**src/rtl/qed_issue_sequencer.sv**
```systemverilog
// SQED issue sequencer: issues constrained originals while queueing them, then
// replays the queue in order as duplicates (r16-r31, duplicate memory half).
module qed_issue_sequencer #(
  parameter int DEPTH = 16,
  parameter int CNT_W = 5
) (
  input  logic             clk,
  input  logic             rst,
  input  logic             exec_dup,
  input  logic [31:0]      ifu_inst,
  input  logic             ifu_valid,
  output logic             ifu_ready,
  input  logic             stall,
  output logic [31:0]      inst_out,
  output logic             inst_valid,
  output logic             dup_mode,
  output logic [CNT_W-1:0] num_orig,
  output logic [CNT_W-1:0] num_dup,
  output logic             qed_ready,
  output logic [1:0]       o_dbg_state
);

  localparam int               PTR_W    = $clog2(DEPTH);
  localparam logic [31:0]      NOP      = 32'h1500_0000;
  localparam logic [CNT_W-1:0] FULL_CNT = CNT_W'(DEPTH);

  typedef enum logic [1:0] {
    S_ORIG = 2'd0,
    S_DUP  = 2'd1,
    S_DONE = 2'd2
  } state_t;

  // Handshake: an original is consumed on a cycle where ifu_valid && ifu_ready;
  // ifu_ready never depends on ifu_valid. inst_out is meaningful when inst_valid.
  state_t           r_state, w_state_d;
  logic [31:0]      r_fifo [DEPTH];
  logic [PTR_W-1:0] r_wr_ptr, r_rd_ptr;
  logic [CNT_W-1:0] r_fifo_cnt;
  logic [31:0]      r_inst_out, w_out_d;
  logic             r_inst_valid, w_valid_d;
  logic [CNT_W-1:0] r_num_orig, r_num_dup;
  logic             w_fifo_full, w_go_dup, w_push, w_pop;

  // A zero register field stays zero; otherwise its bit 4 moves it to r16-r31.
  function automatic logic [31:0] dup_xform(input logic [31:0] x);
    logic [5:0]  op;
    logic [31:0] y;
    op = x[31:26];
    y  = x;
    if (op == 6'b111000) begin
      if (|x[25:21]) y[25] = 1'b1;
      if (|x[20:16]) y[20] = 1'b1;
      if (|x[15:11]) y[15] = 1'b1;
    end else if (op == 6'b100111 || (op >= 6'b101001 && op <= 6'b101100) ||
                 op == 6'b101110) begin
      if (|x[25:21]) y[25] = 1'b1;
      if (|x[20:16]) y[20] = 1'b1;
    end else if (op >= 6'b100001 && op <= 6'b100110) begin
      if (|x[25:21]) y[25] = 1'b1;
      y[14] = 1'b1;
    end else if (op >= 6'b110101 && op <= 6'b110111) begin
      if (|x[15:11]) y[15] = 1'b1;
      y[24] = 1'b1;
    end
    return y;
  endfunction

  assign w_fifo_full = (r_fifo_cnt == FULL_CNT);
  assign w_go_dup    = !stall && (r_state == S_ORIG) && (r_fifo_cnt != '0) &&
                       (exec_dup || w_fifo_full);
  assign ifu_ready   = (r_state == S_ORIG) && !stall && !w_fifo_full && !w_go_dup;
  assign w_push      = ifu_valid && ifu_ready;
  assign w_pop       = (r_state == S_DUP) && !stall;

  always_comb begin
    w_state_d = r_state;
    w_out_d   = NOP;
    w_valid_d = 1'b0;
    case (r_state)
      S_ORIG: begin
        if (w_push) begin
          w_out_d   = ifu_inst;
          w_valid_d = 1'b1;
        end
        if (w_go_dup) w_state_d = S_DUP;
      end
      S_DUP: begin
        w_out_d   = dup_xform(r_fifo[r_rd_ptr]);
        w_valid_d = 1'b1;
        if (r_fifo_cnt == CNT_W'(1)) w_state_d = S_DONE;
      end
      S_DONE:  w_state_d = S_DONE;
      default: w_state_d = S_ORIG;
    endcase
  end

  // Queue storage carries no reset; occupancy is tracked by pointers and count.
  always_ff @(posedge clk) begin
    if (w_push) r_fifo[r_wr_ptr] <= ifu_inst;
  end

  always_ff @(posedge clk) begin
    if (rst) begin
      r_state      <= S_ORIG;
      r_wr_ptr     <= '0;
      r_rd_ptr     <= '0;
      r_fifo_cnt   <= '0;
      r_inst_out   <= NOP;
      r_inst_valid <= 1'b0;
      r_num_orig   <= '0;
      r_num_dup    <= '0;
    end else if (!stall) begin
      r_state      <= w_state_d;
      r_inst_out   <= w_out_d;
      r_inst_valid <= w_valid_d;
      if (w_push) begin
        r_wr_ptr   <= r_wr_ptr + PTR_W'(1);
        r_fifo_cnt <= r_fifo_cnt + CNT_W'(1);
        r_num_orig <= r_num_orig + CNT_W'(1);
      end else if (w_pop) begin
        r_rd_ptr   <= r_rd_ptr + PTR_W'(1);
        r_fifo_cnt <= r_fifo_cnt - CNT_W'(1);
        r_num_dup  <= r_num_dup + CNT_W'(1);
      end
    end
  end

  assign inst_out    = r_inst_out;
  assign inst_valid  = r_inst_valid;
  assign dup_mode    = (r_state != S_ORIG);
  assign num_orig    = r_num_orig;
  assign num_dup     = r_num_dup;
  assign qed_ready   = (r_state == S_DONE) && (r_num_orig == r_num_dup) &&
                       (r_num_orig != '0);
  assign o_dbg_state = r_state;

endmodule

```
**config.mk**
```make
export PLATFORM = asap7
export DESIGN_NAME = qed_issue_sequencer
export DESIGN_NICKNAME = d
export VERILOG_FILES = /design/src/rtl/qed_issue_sequencer.sv
export SDC_FILE = /design/constraint.sdc
export NUM_CORES = 1
export LEC_CHECK = 0
export BUFFER_PORTS_ARGS = -buffer_cell BUFx4_ASAP7_75t_R
export CORE_ASPECT_RATIO = 0.9
export CORE_MARGIN = 1.2
export CORE_UTILIZATION = 40
export CORNER = WC
export DETAILED_ROUTE_END_ITERATION = 8
export PLACE_DENSITY = 0.59
export SLEW_MARGIN = 10
export SYNTH_ARGS = -nofsm -noshare
export SYNTH_HDL_FRONTEND = slang
export SYNTH_SLANG_ARGS = --single-unit
```
**constraint.sdc**
```tcl
# times in ps, capacitances in fF
create_clock -name clk -period 1160 [get_ports clk]
set_input_delay 116 -clock clk [delete_from_list [all_inputs] [get_ports clk]]
set_output_delay 116 -clock clk [all_outputs]
set_load 1 [all_outputs]
```
**asap7_excerpts/config.mk**
```make
# Some lines of asap7/config.mk
# A value set with ?= is a default, which the design's own settings replace.
export DONT_USE_CELLS          = *x1p*_ASAP7* *xp*_ASAP7*
export DONT_USE_CELLS          += SDF* ICG*
export IO_PLACER_H             ?= M4
export IO_PLACER_V             ?= M5
export PLACE_DENSITY ?= 0.60
export MIN_ROUTING_LAYER       ?= M2
export MIN_CLK_ROUTING_LAYER   ?= M4
export MAX_ROUTING_LAYER       ?= M7
```
**asap7_excerpts/tech.lef**
```lef
# Some lines of asap7/lef/asap7_tech_1x_201209.lef
LAYER M2
  TYPE ROUTING ;
  DIRECTION HORIZONTAL ;
  WIDTH 0.018 ;
  PITCH 0.045 0.036 ;
END M2
LAYER M3
  TYPE ROUTING ;
  DIRECTION VERTICAL ;
  PITCH 0.036 ;
  WIDTH 0.018 ;
END M3
LAYER M4
  TYPE ROUTING ;
  DIRECTION HORIZONTAL ;
  PITCH 0.048 ;
  WIDTH 0.024 ;
END M4
LAYER M5
  TYPE ROUTING ;
  DIRECTION VERTICAL ;
  PITCH 0.048 ;
  WIDTH 0.024 ;
END M5
LAYER M6
  TYPE ROUTING ;
  DIRECTION HORIZONTAL ;
  PITCH 0.064 ;
  WIDTH 0.032 ;
END M6
LAYER M7
  TYPE ROUTING ;
  DIRECTION VERTICAL ;
  PITCH 0.064 ;
  WIDTH 0.032 ;
  TYPE ROUTING ;
  DIRECTION VERTICAL ;
END M7
# Some lines of asap7/lef/asap7sc7p5t_28_R_1x_220121a.lef
SITE asap7sc7p5t
  CLASS CORE ;
  SIZE 0.054 BY 0.270 ;
END asap7sc7p5t
```
**asap7_excerpts/setRC.tcl**
```tcl
# Some lines of asap7/setRC.tcl
# kohm/um and fF/um, for estimates until the routed wires are extracted.
set_layer_rc -layer M2 -resistance 4.62311E-02 -capacitance 1.84542E-01
set_layer_rc -layer M3 -resistance 3.63251E-02 -capacitance 1.53955E-01
set_layer_rc -layer M4 -resistance 2.03083E-02 -capacitance 1.89434E-01
set_layer_rc -layer M5 -resistance 1.93005E-02 -capacitance 1.71593E-01
set_layer_rc -layer M6 -resistance 1.18619E-02 -capacitance 1.76146E-01
set_layer_rc -layer M7 -resistance 1.25311E-02 -capacitance 1.47030E-01
set_wire_rc -signal -resistance 3.23151E-02 -capacitance 1.73323E-01
set_wire_rc -clock -resistance 5.13971E-02 -capacitance 1.44549E-01
```
**asap7_excerpts/cells.lib**
```liberty
/* Parts of the Liberty data used for synthesis and timing (excerpt, values as in the source).
   Cells: for some kinds of gate, the type with the most instances after synthesis of the first run.
   Some cells of the worst setup path after synthesis of the first run are included. Some of that
   path's arcs have their delay table, in full. The other tables are samples, cut to their first
   index points. Units and nominal conditions, the same in each file, are given once. Everything
   else is left out. */
/* asap7/lib/NLDM/asap7sc7p5t_AO_RVT_SS_nldm_211120.lib.gz */
library (asap7sc7p5t_AO_RVT_SS_nldm_211120) {
  delay_model : table_lookup;
  capacitive_load_unit (1,ff);
  leakage_power_unit : "1pW";
  time_unit : "1ps";
  voltage_unit : "1V";
  nom_temperature : 100;
  nom_voltage : 0.63;
  operating_conditions (PVT_0P63V_100C) {
    process : 1;
    temperature : 100;
    voltage : 0.63;
  }
  cell (AO21x1_ASAP7_75t_R) {
    area : 0.08748;
    leakage_power () {
      value : 1595.57;
    }
    pin (Y) {
      direction : output;
      function : "(A1 * A2) + (B)";
    }
    pin (A1) {
      direction : input;
      capacitance : 0.514506;
    }
    pin (A2) {
      direction : input;
      capacitance : 0.528252;
    }
    pin (B) {
      direction : input;
      capacitance : 0.529141;
    }
  }
}
/* asap7/lib/NLDM/asap7sc7p5t_INVBUF_RVT_SS_nldm_220122.lib.gz */
library (asap7sc7p5t_INVBUF_RVT_SS_nldm_211120) {
  cell (INVx1_ASAP7_75t_R) {
    area : 0.04374;
    leakage_power () {
      value : 707.158;
    }
    pin (Y) {
      direction : output;
      function : "!A";
    }
    pin (A) {
      direction : input;
      capacitance : 0.578766;
    }
  }
}
/* asap7/lib/NLDM/asap7sc7p5t_OA_RVT_SS_nldm_211120.lib.gz */
library (asap7sc7p5t_OA_RVT_SS_nldm_211120) {
  cell (OA21x2_ASAP7_75t_R) {
    area : 0.10206;
    leakage_power () {
      value : 2495.68;
    }
    pin (Y) {
      direction : output;
      function : "(A1 * B) + (A2 * B)";
    }
    pin (A1) {
      direction : input;
      capacitance : 0.513005;
    }
    pin (A2) {
      direction : input;
      capacitance : 0.542924;
    }
    pin (B) {
      direction : input;
      capacitance : 0.531608;
    }
  }
}
/* asap7/lib/NLDM/asap7sc7p5t_SEQ_RVT_SS_nldm_220123.lib */
library (asap7sc7p5t_SEQ_RVT_SS_nldm_220123) {
  power_lut_template (passive_power_template_7x1) {
    variable_1 : input_transition_time;
  }
  cell (DFFHQNx1_ASAP7_75t_R) {
    area : 0.2916;
    leakage_power () {
      value : 3148.24;
    }
    pin (QN) {
      direction : output;
      function : "IQN";
    }
    pin (CLK) {
      direction : input;
      capacitance : 0.446638;
      internal_power () {
        when : "(!D * !QN)";
        fall_power (passive_power_template_7x1) {
          index_1 ("5, 10");
          values ( \
            "0.451302, 0.449199" \
          );
        }
      }
    }
    pin (D) {
      direction : input;
      capacitance : 0.524726;
    }
    ff (IQN,IQNN) {
      clocked_on : "CLK";
      next_state : "!D";
    }
  }
}
/* asap7/lib/NLDM/asap7sc7p5t_SIMPLE_RVT_SS_nldm_211120.lib.gz */
library (asap7sc7p5t_SIMPLE_RVT_SS_nldm_211120) {
  lu_table_template (delay_template_7x7_x1) {
    variable_1 : input_net_transition;
    variable_2 : total_output_net_capacitance;
  }
  power_lut_template (power_template_7x7_x1) {
    variable_1 : input_transition_time;
    variable_2 : total_output_net_capacitance;
  }
  cell (AND2x2_ASAP7_75t_R) {
    area : 0.08748;
    pin (Y) {
      direction : output;
      function : "(A * B)";
      timing () {
        related_pin : "B";
        timing_sense : positive_unate;
        timing_type : combinational;
        cell_fall (delay_template_7x7_x1) {
          index_1 ("5, 10, 20, 40, 80, 160, 320");
          index_2 ("1.44, 2.88, 5.76, 11.52, 23.04, 46.08, 92.16");
          values ( \
            "28.4799, 33.1928, 41.1152, 55.6228, 83.7529, 139.663, 251.243", \
            "30.1334, 34.8366, 42.7967, 57.3146, 85.4659, 141.352, 252.937", \
            "33.7086, 38.4094, 46.3877, 60.9097, 89.1309, 145.002, 256.54", \
            "40.9098, 45.5245, 53.4123, 67.8477, 96.0312, 151.862, 263.44", \
            "52.0512, 57.0897, 65.2995, 79.9126, 107.983, 163.351, 274.894", \
            "67.3305, 72.7524, 81.4372, 96.4364, 124.595, 180.207, 290.629", \
            "87.5312, 93.6967, 103.125, 118.586, 147.11, 203.057, 314.595" \
          );
        }
      }
    }
    pin (A) {
      direction : input;
      capacitance : 0.447496;
    }
    pin (B) {
      direction : input;
      capacitance : 0.490388;
    }
  }
  cell (NAND2x1_ASAP7_75t_R) {
    area : 0.08748;
    leakage_power () {
      value : 1019.9;
    }
    pin (Y) {
      direction : output;
      function : "(!A) + (!B)";
      timing () {
        related_pin : "B";
        timing_sense : negative_unate;
        timing_type : combinational;
        cell_rise (delay_template_7x7_x1) {
          index_1 ("5, 10, 20, 40, 80, 160, 320");
          index_2 ("0.72, 1.44, 2.88, 5.76, 11.52, 23.04, 46.08");
          values ( \
            "12.3744, 17.2705, 26.6898, 45.2205, 82.0822, 155.694, 302.851", \
            "13.9611, 18.9133, 28.3629, 46.9443, 83.8282, 157.491, 304.64", \
            "17.548, 22.3197, 31.8669, 50.5575, 87.4359, 161.049, 308.168", \
            "23.1055, 29.3877, 39.2225, 57.8283, 94.6082, 168.332, 315.63", \
            "30.7731, 39.3122, 52.6255, 72.7843, 109.539, 182.741, 330.503", \
            "41.2719, 53.0757, 71.5333, 99.1841, 140.36, 213.306, 360.3", \
            "56.4957, 71.9807, 96.7436, 134.789, 192.036, 275.345, 422.132" \
          );
        }
      }
      internal_power () {
        related_pin : "B";
        rise_power (power_template_7x7_x1) {
          index_1 ("5, 10, 20");
          index_2 ("0.72, 1.44");
          values ( \
            "0.154834, 0.159677", \
            "0.148475, 0.154539", \
            "0.143537, 0.146808" \
          );
        }
      }
    }
    pin (A) {
      direction : input;
      capacitance : 0.924899;
    }
    pin (B) {
      direction : input;
      capacitance : 0.924444;
    }
  }
}
```
; ---- After elaboration in Yosys (flattened, before gate mapping)
; Memory sizes are Yosys's and may differ from the RTL's. A register that Yosys moved wholly into a read port is not among the register bits.
; Cells that the tools add are included.
; Widths: inputs -> output; s select.
[classes]
add_sub_neg = 6
multipliers = 0
div = 0
order_cmp = 6
n_eq_ne = 10
n_shift = 0
mux = 30
bitwise_logic = 2
reduce_logical = 30
[ops]
columns = op, n
row1 = $pmux 32 s2, 1
row2 = $mux 32, 1
row3 = $mux 1, 19
row4 = $eq 6x6->1 const B, 3
row5 = $ge 6x6->1 const B, 3
row6 = $le 6x6->1 const B, 3
row7 = $add 5x1->5 const B, 3
row8 = $reduce_or 5->1, 3
row9 = $logic_and 1x1->1, 12
row10 = $mux 5, 2
row11 = $reduce_bool 5->1, 2
row12 = $add 4x1->4 const B, 2
row13 = $mux 4, 2
row14 = $mux 2, 3
row15 = $pmux 2 s3, 1
row16 = $reduce_and 3->1, 2
row17 = $eq 5x1->1 const B, 1
row18 = $eq 5x5->1, 1
row19 = $eq 5x5->1 const B, 1
row20 = $sub 5x1->5 const B, 1
row21 = $reduce_and 2->1, 2
row22 = $reduce_bool 2->1, 2
row23 = $logic_not 1->1, 3
row24 = $logic_or 1x1->1, 3
row25 = other kinds (7), 8
[word_totals]
register_bits = 58
latchBits = 0
ram_bits = 512
romBits = 0
in_bits = 37
word_cells = 93
n_memories = 1
[mem_list]
columns = name, words, width, rd, rd_ports_with_merged_regs, wr, line
row1 = r_fifo, 16, 32, 1, 1, 1, 36  ; logic [31:0] r_fifo [DEPTH];

; ---- Logic depth before layout (Yosys ltp)
; Gate-level depths: netlist of the first run.
[logic_depth]
word_depth = 11
ltp_mapped = 11
depth_no_buf = 8

; ---- Worst setup path before layout of the first run
; OpenSTA, ideal clock, no wires.
[synth_timing]
path_kind = flip-flop to flip-flop
from = register with a tool-made name
to = register r_inst_out[25], in the netlist inst_out[25]
setup_ps = 28.8
t_arrival_ps = 501.2
required_ps = 1131.2
slack_ps = 630.0
stages_incl_launch_ff = 11
n_path_buf = 2
synth_period_minus_slack_ps = 530.0
cell_sequence = DFFHQNx1 -> BUFx6f -> BUFx3 -> NAND2x1 -> OA211x2 -> OA33x2 -> AND2x2 -> AND2x2 -> OR4x1 -> NAND2x1 -> OA31x2
[synth_rtl]
columns = item, line
row1 = "end signal, assigned", 114  ; r_inst_out <= w_out_d;
row2 = "end, declared", 39  ; logic [31:0] r_inst_out, w_out_d;

; ---- The excerpt's cells in the synthesized netlist of the first run
[synth_cell_usage]
columns = cell, n, total_area_um2
row1 = DFFHQNx1, 574, 167.378
row2 = NAND2x1, 561, 49.076
row3 = OA21x2, 417, 42.559
row4 = AO21x1, 255, 22.307
row5 = INVx1, 238, 10.410
row6 = AND2x2, 113, 9.885
row7 = other types (31), 903, 89.521
row8 = all cells, 3061, 391.138

; ---- Cell delays on the worst setup path before layout of the first run
; OpenSTA, ideal clock, no wires.
[synth_launch]
path_kind = flip-flop to flip-flop
launch_clk_at_ps = 0.0
[synth_arcs]
columns = cell, arc, edge_in_out, input_transition_ps, load_cap_fF, cell_delay_ps, out_arrival_ps
row1 = DFFHQNx1, CLK to QN, rise to rise, 0.0, 2.29, 82.2, 82.2
row2 = BUFx6f, A to Y, rise to rise, 50.8, 8.36, 42.0, 124.2
row3 = BUFx3, A to Y, rise to rise, 26.9, 7.03, 42.7, 166.9
row4 = NAND2x1, B to Y, rise to fall, 39.4, 0.36, 15.0, 181.9
row5 = OA211x2, B to Y, fall to fall, 16.0, 0.50, 52.2, 234.1
row6 = OA33x2, A3 to Y, fall to fall, 19.7, 1.41, 63.8, 297.9
row7 = AND2x2, B to Y, fall to fall, 27.1, 3.45, 42.5, 340.4
row8 = AND2x2, A to Y, fall to fall, 25.1, 0.52, 33.8, 374.1
row9 = OR4x1, D to Y, fall to fall, 11.2, 0.92, 59.9, 434.1
row10 = NAND2x1, B to Y, fall to rise, 24.6, 1.33, 23.1, 457.2
row11 = OA31x2, A1 to Y, rise to rise, 31.3, 0.52, 44.0, 501.2
[synth_capture]
t_arrival_ps = 501.2
required_ps = 1131.2
slack_ps = 630.0

==> impl_metrics.py, run 1 <==
metrics = {
    "hold_path": {
        "hold_depth": 2,
        "hp-class": "in2reg",
        "worstHoldEndpoint": "inst_out[15]",
        "hp-start": "rst",
    },
    "layout": {
        "final_common_cell": "DFFHQNx1",
        "area_growth_pct": 3.61,
        "final_cell_mix": "570 x DFFHQNx1, 561 x NAND2x1, 417 x OA21x2",
        "drive_gt1_share_pct": 33.3,
        "antenna_cells": 0,
        "nets": 2995,
        "fin_util_pct": 41.9,
    },
    "global_routing": {
        "grtUsageTotal_pct": 9.39,
        "grt_pass1_wl_mm": 13.6,
        "grt_max_degree": 103,
        "grt_use_m2_pct": 23.5,
        "groute.layer.m3.usage_pct": 19.0,
        "grt_pass1_vias": 23142,
        "busiest_layer": "M2",
        "overflow": 0,
        "use_m4_pct": 1.57,
    },
    "clock_tree": {
        "ctsResizeCount": 0,
        "clk_latency_ps": 133,
        "cts.htree.levels": 2,
        "cts_buffer_depth": 3,
        "cts_tree": "done",
        "cts_root_buf": "BUFx8",
        "hold_buffers": 0,
        "clkSlewWorstSetupHoldPaths_ps": 23,
        "cts.sinks": 574,
        "numCtsBuffers": 35,
        "postCtsSetupBuffers": 0,
    },
    "timing": {
        "fmax_ghz": 1.22,
        "fin_worst_skew_ps": 12.4,
        "slew_viol_final": 0,
        "setup_tns_ps": 0,
        "hold_violations": 0,
        "maxSlewHeadroom_pct": 15.0,
        "setup_viol": 0,
        "rsz0062_at_grt": "false",
        "fin_ws_ps": 340,
        "fin_crit_ps": 820,
        "post-route-period-util_pct": 70.7,
        "worstMarginPinSlew_ps": 272,
    },
    "placement": {
        "dpl.hpwl_mm": 5.49,
        "io_buffers": 84,
        "place_congestion": 0.570,
        "pre_cts_ws_ps": 360,
    },
    "status": {
        "status": "finished, final reports clean",
    },
    "setup_path": {
        "path_class": "reg2reg",
        "worstSetupStartpointType": "register",
        "cp.required_ps": 1277,
        "cp-end-kind": "register",
        "r2r_slack_ps": 340,
        "worstRegToRegCells": 10,
        "reg2reg_to": "inst_out[15]",
        "critPathMaxFanout": 66,
        "cp.arrival_ps": 937,
    },
    "drt": {
        "route.detailed.drc": 0,
        "final_antenna_net_count": 0,
        "vias": 26287,
        "drt_wl_total_mm": 9.14,
        "vias_per_cell": 8.08,
        "drtPass1Iterations": 4,
        "routedWlPerCell_um": 2.81,
        "drt_iter0_markers": 625,
    },
    "die": {
        "die_x_um": 35.4,
        "dieArea_um2": 1130,
        "io_pins": 85,
        "num_rows": 109,
        "core_area_um2": 968,
        "die_h_um": 32.1,
        "initial_core_util_pct": 40.4,
    },
    "power_and_ir_drop": {
        "leakage_uw": 5.26,
        "p_per_area_nw_per_um2": 3230,
        "max-vdd-ir-drop_v": 0.00239,
        "power_uw": 1310,
    },
    "synthesis": {
        "yosys_warnings": 1,
        "ys_seq_area_share_pct": 42.8,
        "synth.cell_area_um2": 391,
        "synth_nets": 3098,
        "dominantRegCellSynth": "DFFHQNx1",
        "synth-seq-cells": 574,
        "async_reset_ff_share_pct": 0,
        "syn_area_per_cell_um2": 0.128,
        "postSynthCellCount": 3061,
        "ys_types": 37,
    },
    "flow_run": {
        "cap_violations": 0,
    },
}
-- sequential cells by signal, indices dropped and copies added, names as in the netlist, named ones only --
signal	flops
r_rd_ptr	4
inst_out	32
o_dbg_state	2
num_orig	5
r_fifo_cnt	5
r_fifo	512
inst_valid	1
r_wr_ptr	4
num_dup	5
-- cell families after synthesis --
kind of cell,Yosys count,share of synthesized area [%]
buffers and inverters,511,8.01
DFF,574,42.8
xor gates and xnor gates,18,0.738
AOI/OAI and AO/OA,985,26.4
and+or+nand+nor,973,22.1
-- routing by layer --
metal / part of all wire, % / up-vias / wire (um)
M1: - / 9958 / -
M3: 47 / 1346 / 4320
M2: 42 / 14866 / 3870
M5: 2.2 / 0 / 198
M4: 8.3 / 117 / 756
M6: 0 / 0 / 0
M7: 0 / - / 0
-- report_power, final --
group	total (uW)	internal, uW	leakage [uW]	switching (uW)
sequential	608	561	1.86	44.8
combinational	350	191	3.11	156
clock	350	186	0.292	164
total	1310	938	5.26	365
-- metrics by stage --
step                hold slack (ps)  cells  instance area, um2
floorplan                      94.4   3061                 391
CTS                            24.7   3254                 405
detailed placement             96.2   3194                 391
finish                         32.4   3254                 405
global placement               96.1   3194                 391
global route                   24.7   3254                 405
-- critical path, stage by stage (launching register included) --
cell and delay [ps]:
DFFHQNx3 159, BUFx5 121, BUFx5 127, NAND2x1 25, OA211x2 62, OR3x1 51
NAND3x1 41, AND4x1 72, AO221x1 42, AO21x1 30, AOI21x1 14
-- how the worst max path moves through the flow --
stage	start	endpoint	slack (ps)	cells past startpoint
global placement	register	inst_out[25]	364	10
floorplan	register	inst_out[25]	630	10
global route	register	inst_out[25]	326	10
detailed placement	register	inst_out[25]	360	10
CTS	register	inst_out[25]	354	10
finish	register	inst_out[15]	340	10
-- Yosys cell counts, types with 9 or more instances --
library cell | instances | area [um2]
AND3x1 | 32 | 2.80
NOR2x1 | 169 | 14.8
OR2x2 | 13 | 1.14
BUFx3 | 38 | 3.32
INVx1 | 238 | 10.4
AO21x1 | 255 | 22.3
AND2x2 | 113 | 9.89
XNOR2x2 | 17 | 2.73
NAND3x1 | 10 | 1.60
AO222x2 | 9 | 1.57
OA21x2 | 417 | 42.6
OR3x1 | 52 | 4.55
AO32x1 | 17 | 1.98
DFFHQNx1 | 574 | 167
OA33x2 | 21 | 3.06
OAI21x1 | 51 | 5.95
BUFx2 | 229 | 16.7
OA211x2 | 198 | 23.1
NAND2x1 | 561 | 49.1
-- layout make-up --
class,count,area [um2]
flip-flops and latches,574,167
multi-input cells,1976,192
well taps,273,7.96
repair buffers,132,12.8
fillers,4586,563
clock buffers,51,13.0
clock inverters,9,1.05
inverters,239,10.6
(Power assumes the default switching activity.)
==> run 2: changes to the inputs <==
--- a/config.mk
+++ b/config.mk
@@ -11,7 +11,7 @@
 export CORE_UTILIZATION = 40
 export CORNER = WC
 export DETAILED_ROUTE_END_ITERATION = 8
-export PLACE_DENSITY = 0.59
+export PLACE_DENSITY = 0.61
 export SLEW_MARGIN = 10
 export SYNTH_ARGS = -nofsm -noshare
 export SYNTH_HDL_FRONTEND = slang
==> constraint.sdc (replaced) <==
# times in ps, capacitances in fF
create_clock -name clk -period 670 [get_ports clk]
set_input_delay 67 -clock clk [delete_from_list [all_inputs] [get_ports clk]]
set_output_delay 67 -clock clk [all_outputs]
set_load 1 [all_outputs]
==> run 2 against run 1 <==
Via count up 1.3%. Fmax increased by 28%. Worst hold slack got worse by 27 ps.
==> impl_metrics.py, run 2 (synthesis results as in run 1) <==
metrics = {
    "setup_path": {
        "worstSetupStartpointType": "register",
        "cp.required_ps": 790,
        "critical-path-top-delay-family": "compound AO/OA/AOI/OAI gates",
        "worstPathCellList": "BUFx6f > BUFx6f > OA211x2 > OA33x2 > AND2x2 > OR4x1 > OA211x2 > OA211x2 > OA31x2",
        "critPathMaxFanout": 46,
        "cp_common_cell": "OA211x2",
        "cp_slowest_cell": "DFFHQNx3",
        "crit_path_max_incr_delay_ps": 121,
        "path_class": "reg2reg",
        "cp-end-kind": "register",
        "cp.arrival_ps": 760,
        "crit_buf_inv": 2,
    },
    "global_routing": {
        "overflow": 0,
        "grt_pass1_vias": 23781,
        "grtUsageTotal_pct": 9.41,
        "grt_max_degree": 83,
        "grt_pass1_wl_mm": 13.7,
    },
    "layout": {
        "drive_gt1_share_pct": 34.6,
        "fin_util_pct": 42.4,
        "final_cell_mix": "570 x DFFHQNx1, 561 x NAND2x1, 417 x OA21x2",
        "area_growth_pct": 5.02,
        "final_common_cell": "DFFHQNx1",
        "nets": 3050,
        "largest_reg_flops": 512,
        "antenna_cells": 0,
        "regMostFlops": "r_fifo",
        "final_cell_area_um2": 411,
    },
    "clock_tree": {
        "hold_buffers": 24,
        "cts.sinks": 574,
        "clk_latency_ps": 134,
        "ctsResizeCount": 0,
        "numCtsBuffers": 35,
        "cts_buffer_depth": 3,
        "cts_tree": "done",
        "cts.htree.levels": 2,
        "postCtsSetupBuffers": 0,
        "cts_root_buf": "BUFx8",
        "clkSlewWorstSetupHoldPaths_ps": 24,
    },
    "timing": {
        "setup_viol": 0,
        "setup_tns_ps": 0,
        "worstMarginPinSlew_ps": 239,
        "fmax_ghz": 1.56,
        "post-route-period-util_pct": 95.5,
        "fin_ws_ps": 30.1,
        "slew_viol_final": 0,
        "fin_crit_ps": 640,
        "hold_violations": 0,
        "maxSlewHeadroom_pct": 25.4,
        "rsz0062_at_grt": "false",
        "fin_worst_skew_ps": 15.0,
    },
    "drt": {
        "drt_wl_total_mm": 9.10,
        "vias": 26619,
        "drt_iter0_markers": 615,
        "route.detailed.drc": 0,
        "vias_per_cell": 8.04,
        "final_antenna_net_count": 0,
        "drtPass1Iterations": 4,
        "routedWlPerCell_um": 2.75,
    },
    "power_and_ir_drop": {
        "p_per_area_nw_per_um2": 5500,
        "leakage_uw": 5.41,
        "max-vdd-ir-drop_v": 0.00358,
    },
    "die": {
        "initial_core_util_pct": 40.4,
        "die_h_um": 32.1,
        "io_pins": 85,
        "core_area_um2": 968,
        "dieArea_um2": 1130,
        "die_x_um": 35.4,
        "num_rows": 109,
    },
    "flow_run": {
        "cap_violations": 0,
    },
    "placement": {
        "pre_cts_ws_ps": 46.4,
        "dpl.hpwl_mm": 5.62,
        "io_buffers": 84,
        "place_congestion": 0.561,
        "placed_area_um2": 395,
    },
    "hold_path": {
        "hp-start": "ifu_inst[19]",
        "hp-class": "in2reg",
    },
    "status": {
        "status": "finished, final reports clean",
    },
}
[run 2: changes by cell type in the layout (fill, tap and decap cells not counted)]
cell	delta
CKINVDCx12	-1
BUFx16f	-2
BUFx5	+2
INVx6	+1
INVx8	+1
CKINVDCx5p33	+1
BUFx10	+3
BUFx4f	+5
INVx5	-3
BUFx6f	+23
BUFx2	+29
INVx3	-4
BUFx24	-1
BUFx3	+1
[run 2: per-layer routing]
metal	wire (um)	share of wire, %	GRT usage, %
M2	3820	42	24.1
M3	4230	46	18.5
M4	853	9.4	1.59
M5	197	2.2	1.48
M6	0	0	0
M7	0	0	0
[run 2: final cells by class]
class                   count  area, um2
clock buffers              56       13.1
well taps                 273       7.96
inverters                 239       10.6
multi-input cells        1976        192
flip-flops and latches    574        167
fillers                  4536        557
repair buffers            187       18.6
clock inverters             4      0.656
[run 2: final timing paths]
kind,to,slack [ps],cells after the start
max,inst_out[25],30,9
max reg2reg,inst_out[25],30,9
min reg2reg,r_fifo[4][6],96,2
min,r_fifo[2][19],6,2
[run 2: report_power, final]
part           internal, uW  leakage, uW  switching [uW]
logic                   335         3.26             276
registers               972         1.86            75.0
clock network           316        0.283             278
[run 2: per-stage QoR]
| stage | cells | hold slack (ps) | total power [uW] |
|---|---|---|---|
| 6_report | 3309 | 5.76 | 2260 |
| 3_5_place_dp | 3224 | 96.0 | 1680 |
| 4_1_cts | 3308 | 0.193 | 2260 |
| 2_1_floorplan | 3061 | 79.7 | 1590 |
| 3_3_place_gp | 3224 | 96.2 | 1680 |
| 5_1_grt | 3309 | 0.992 | 2320 |
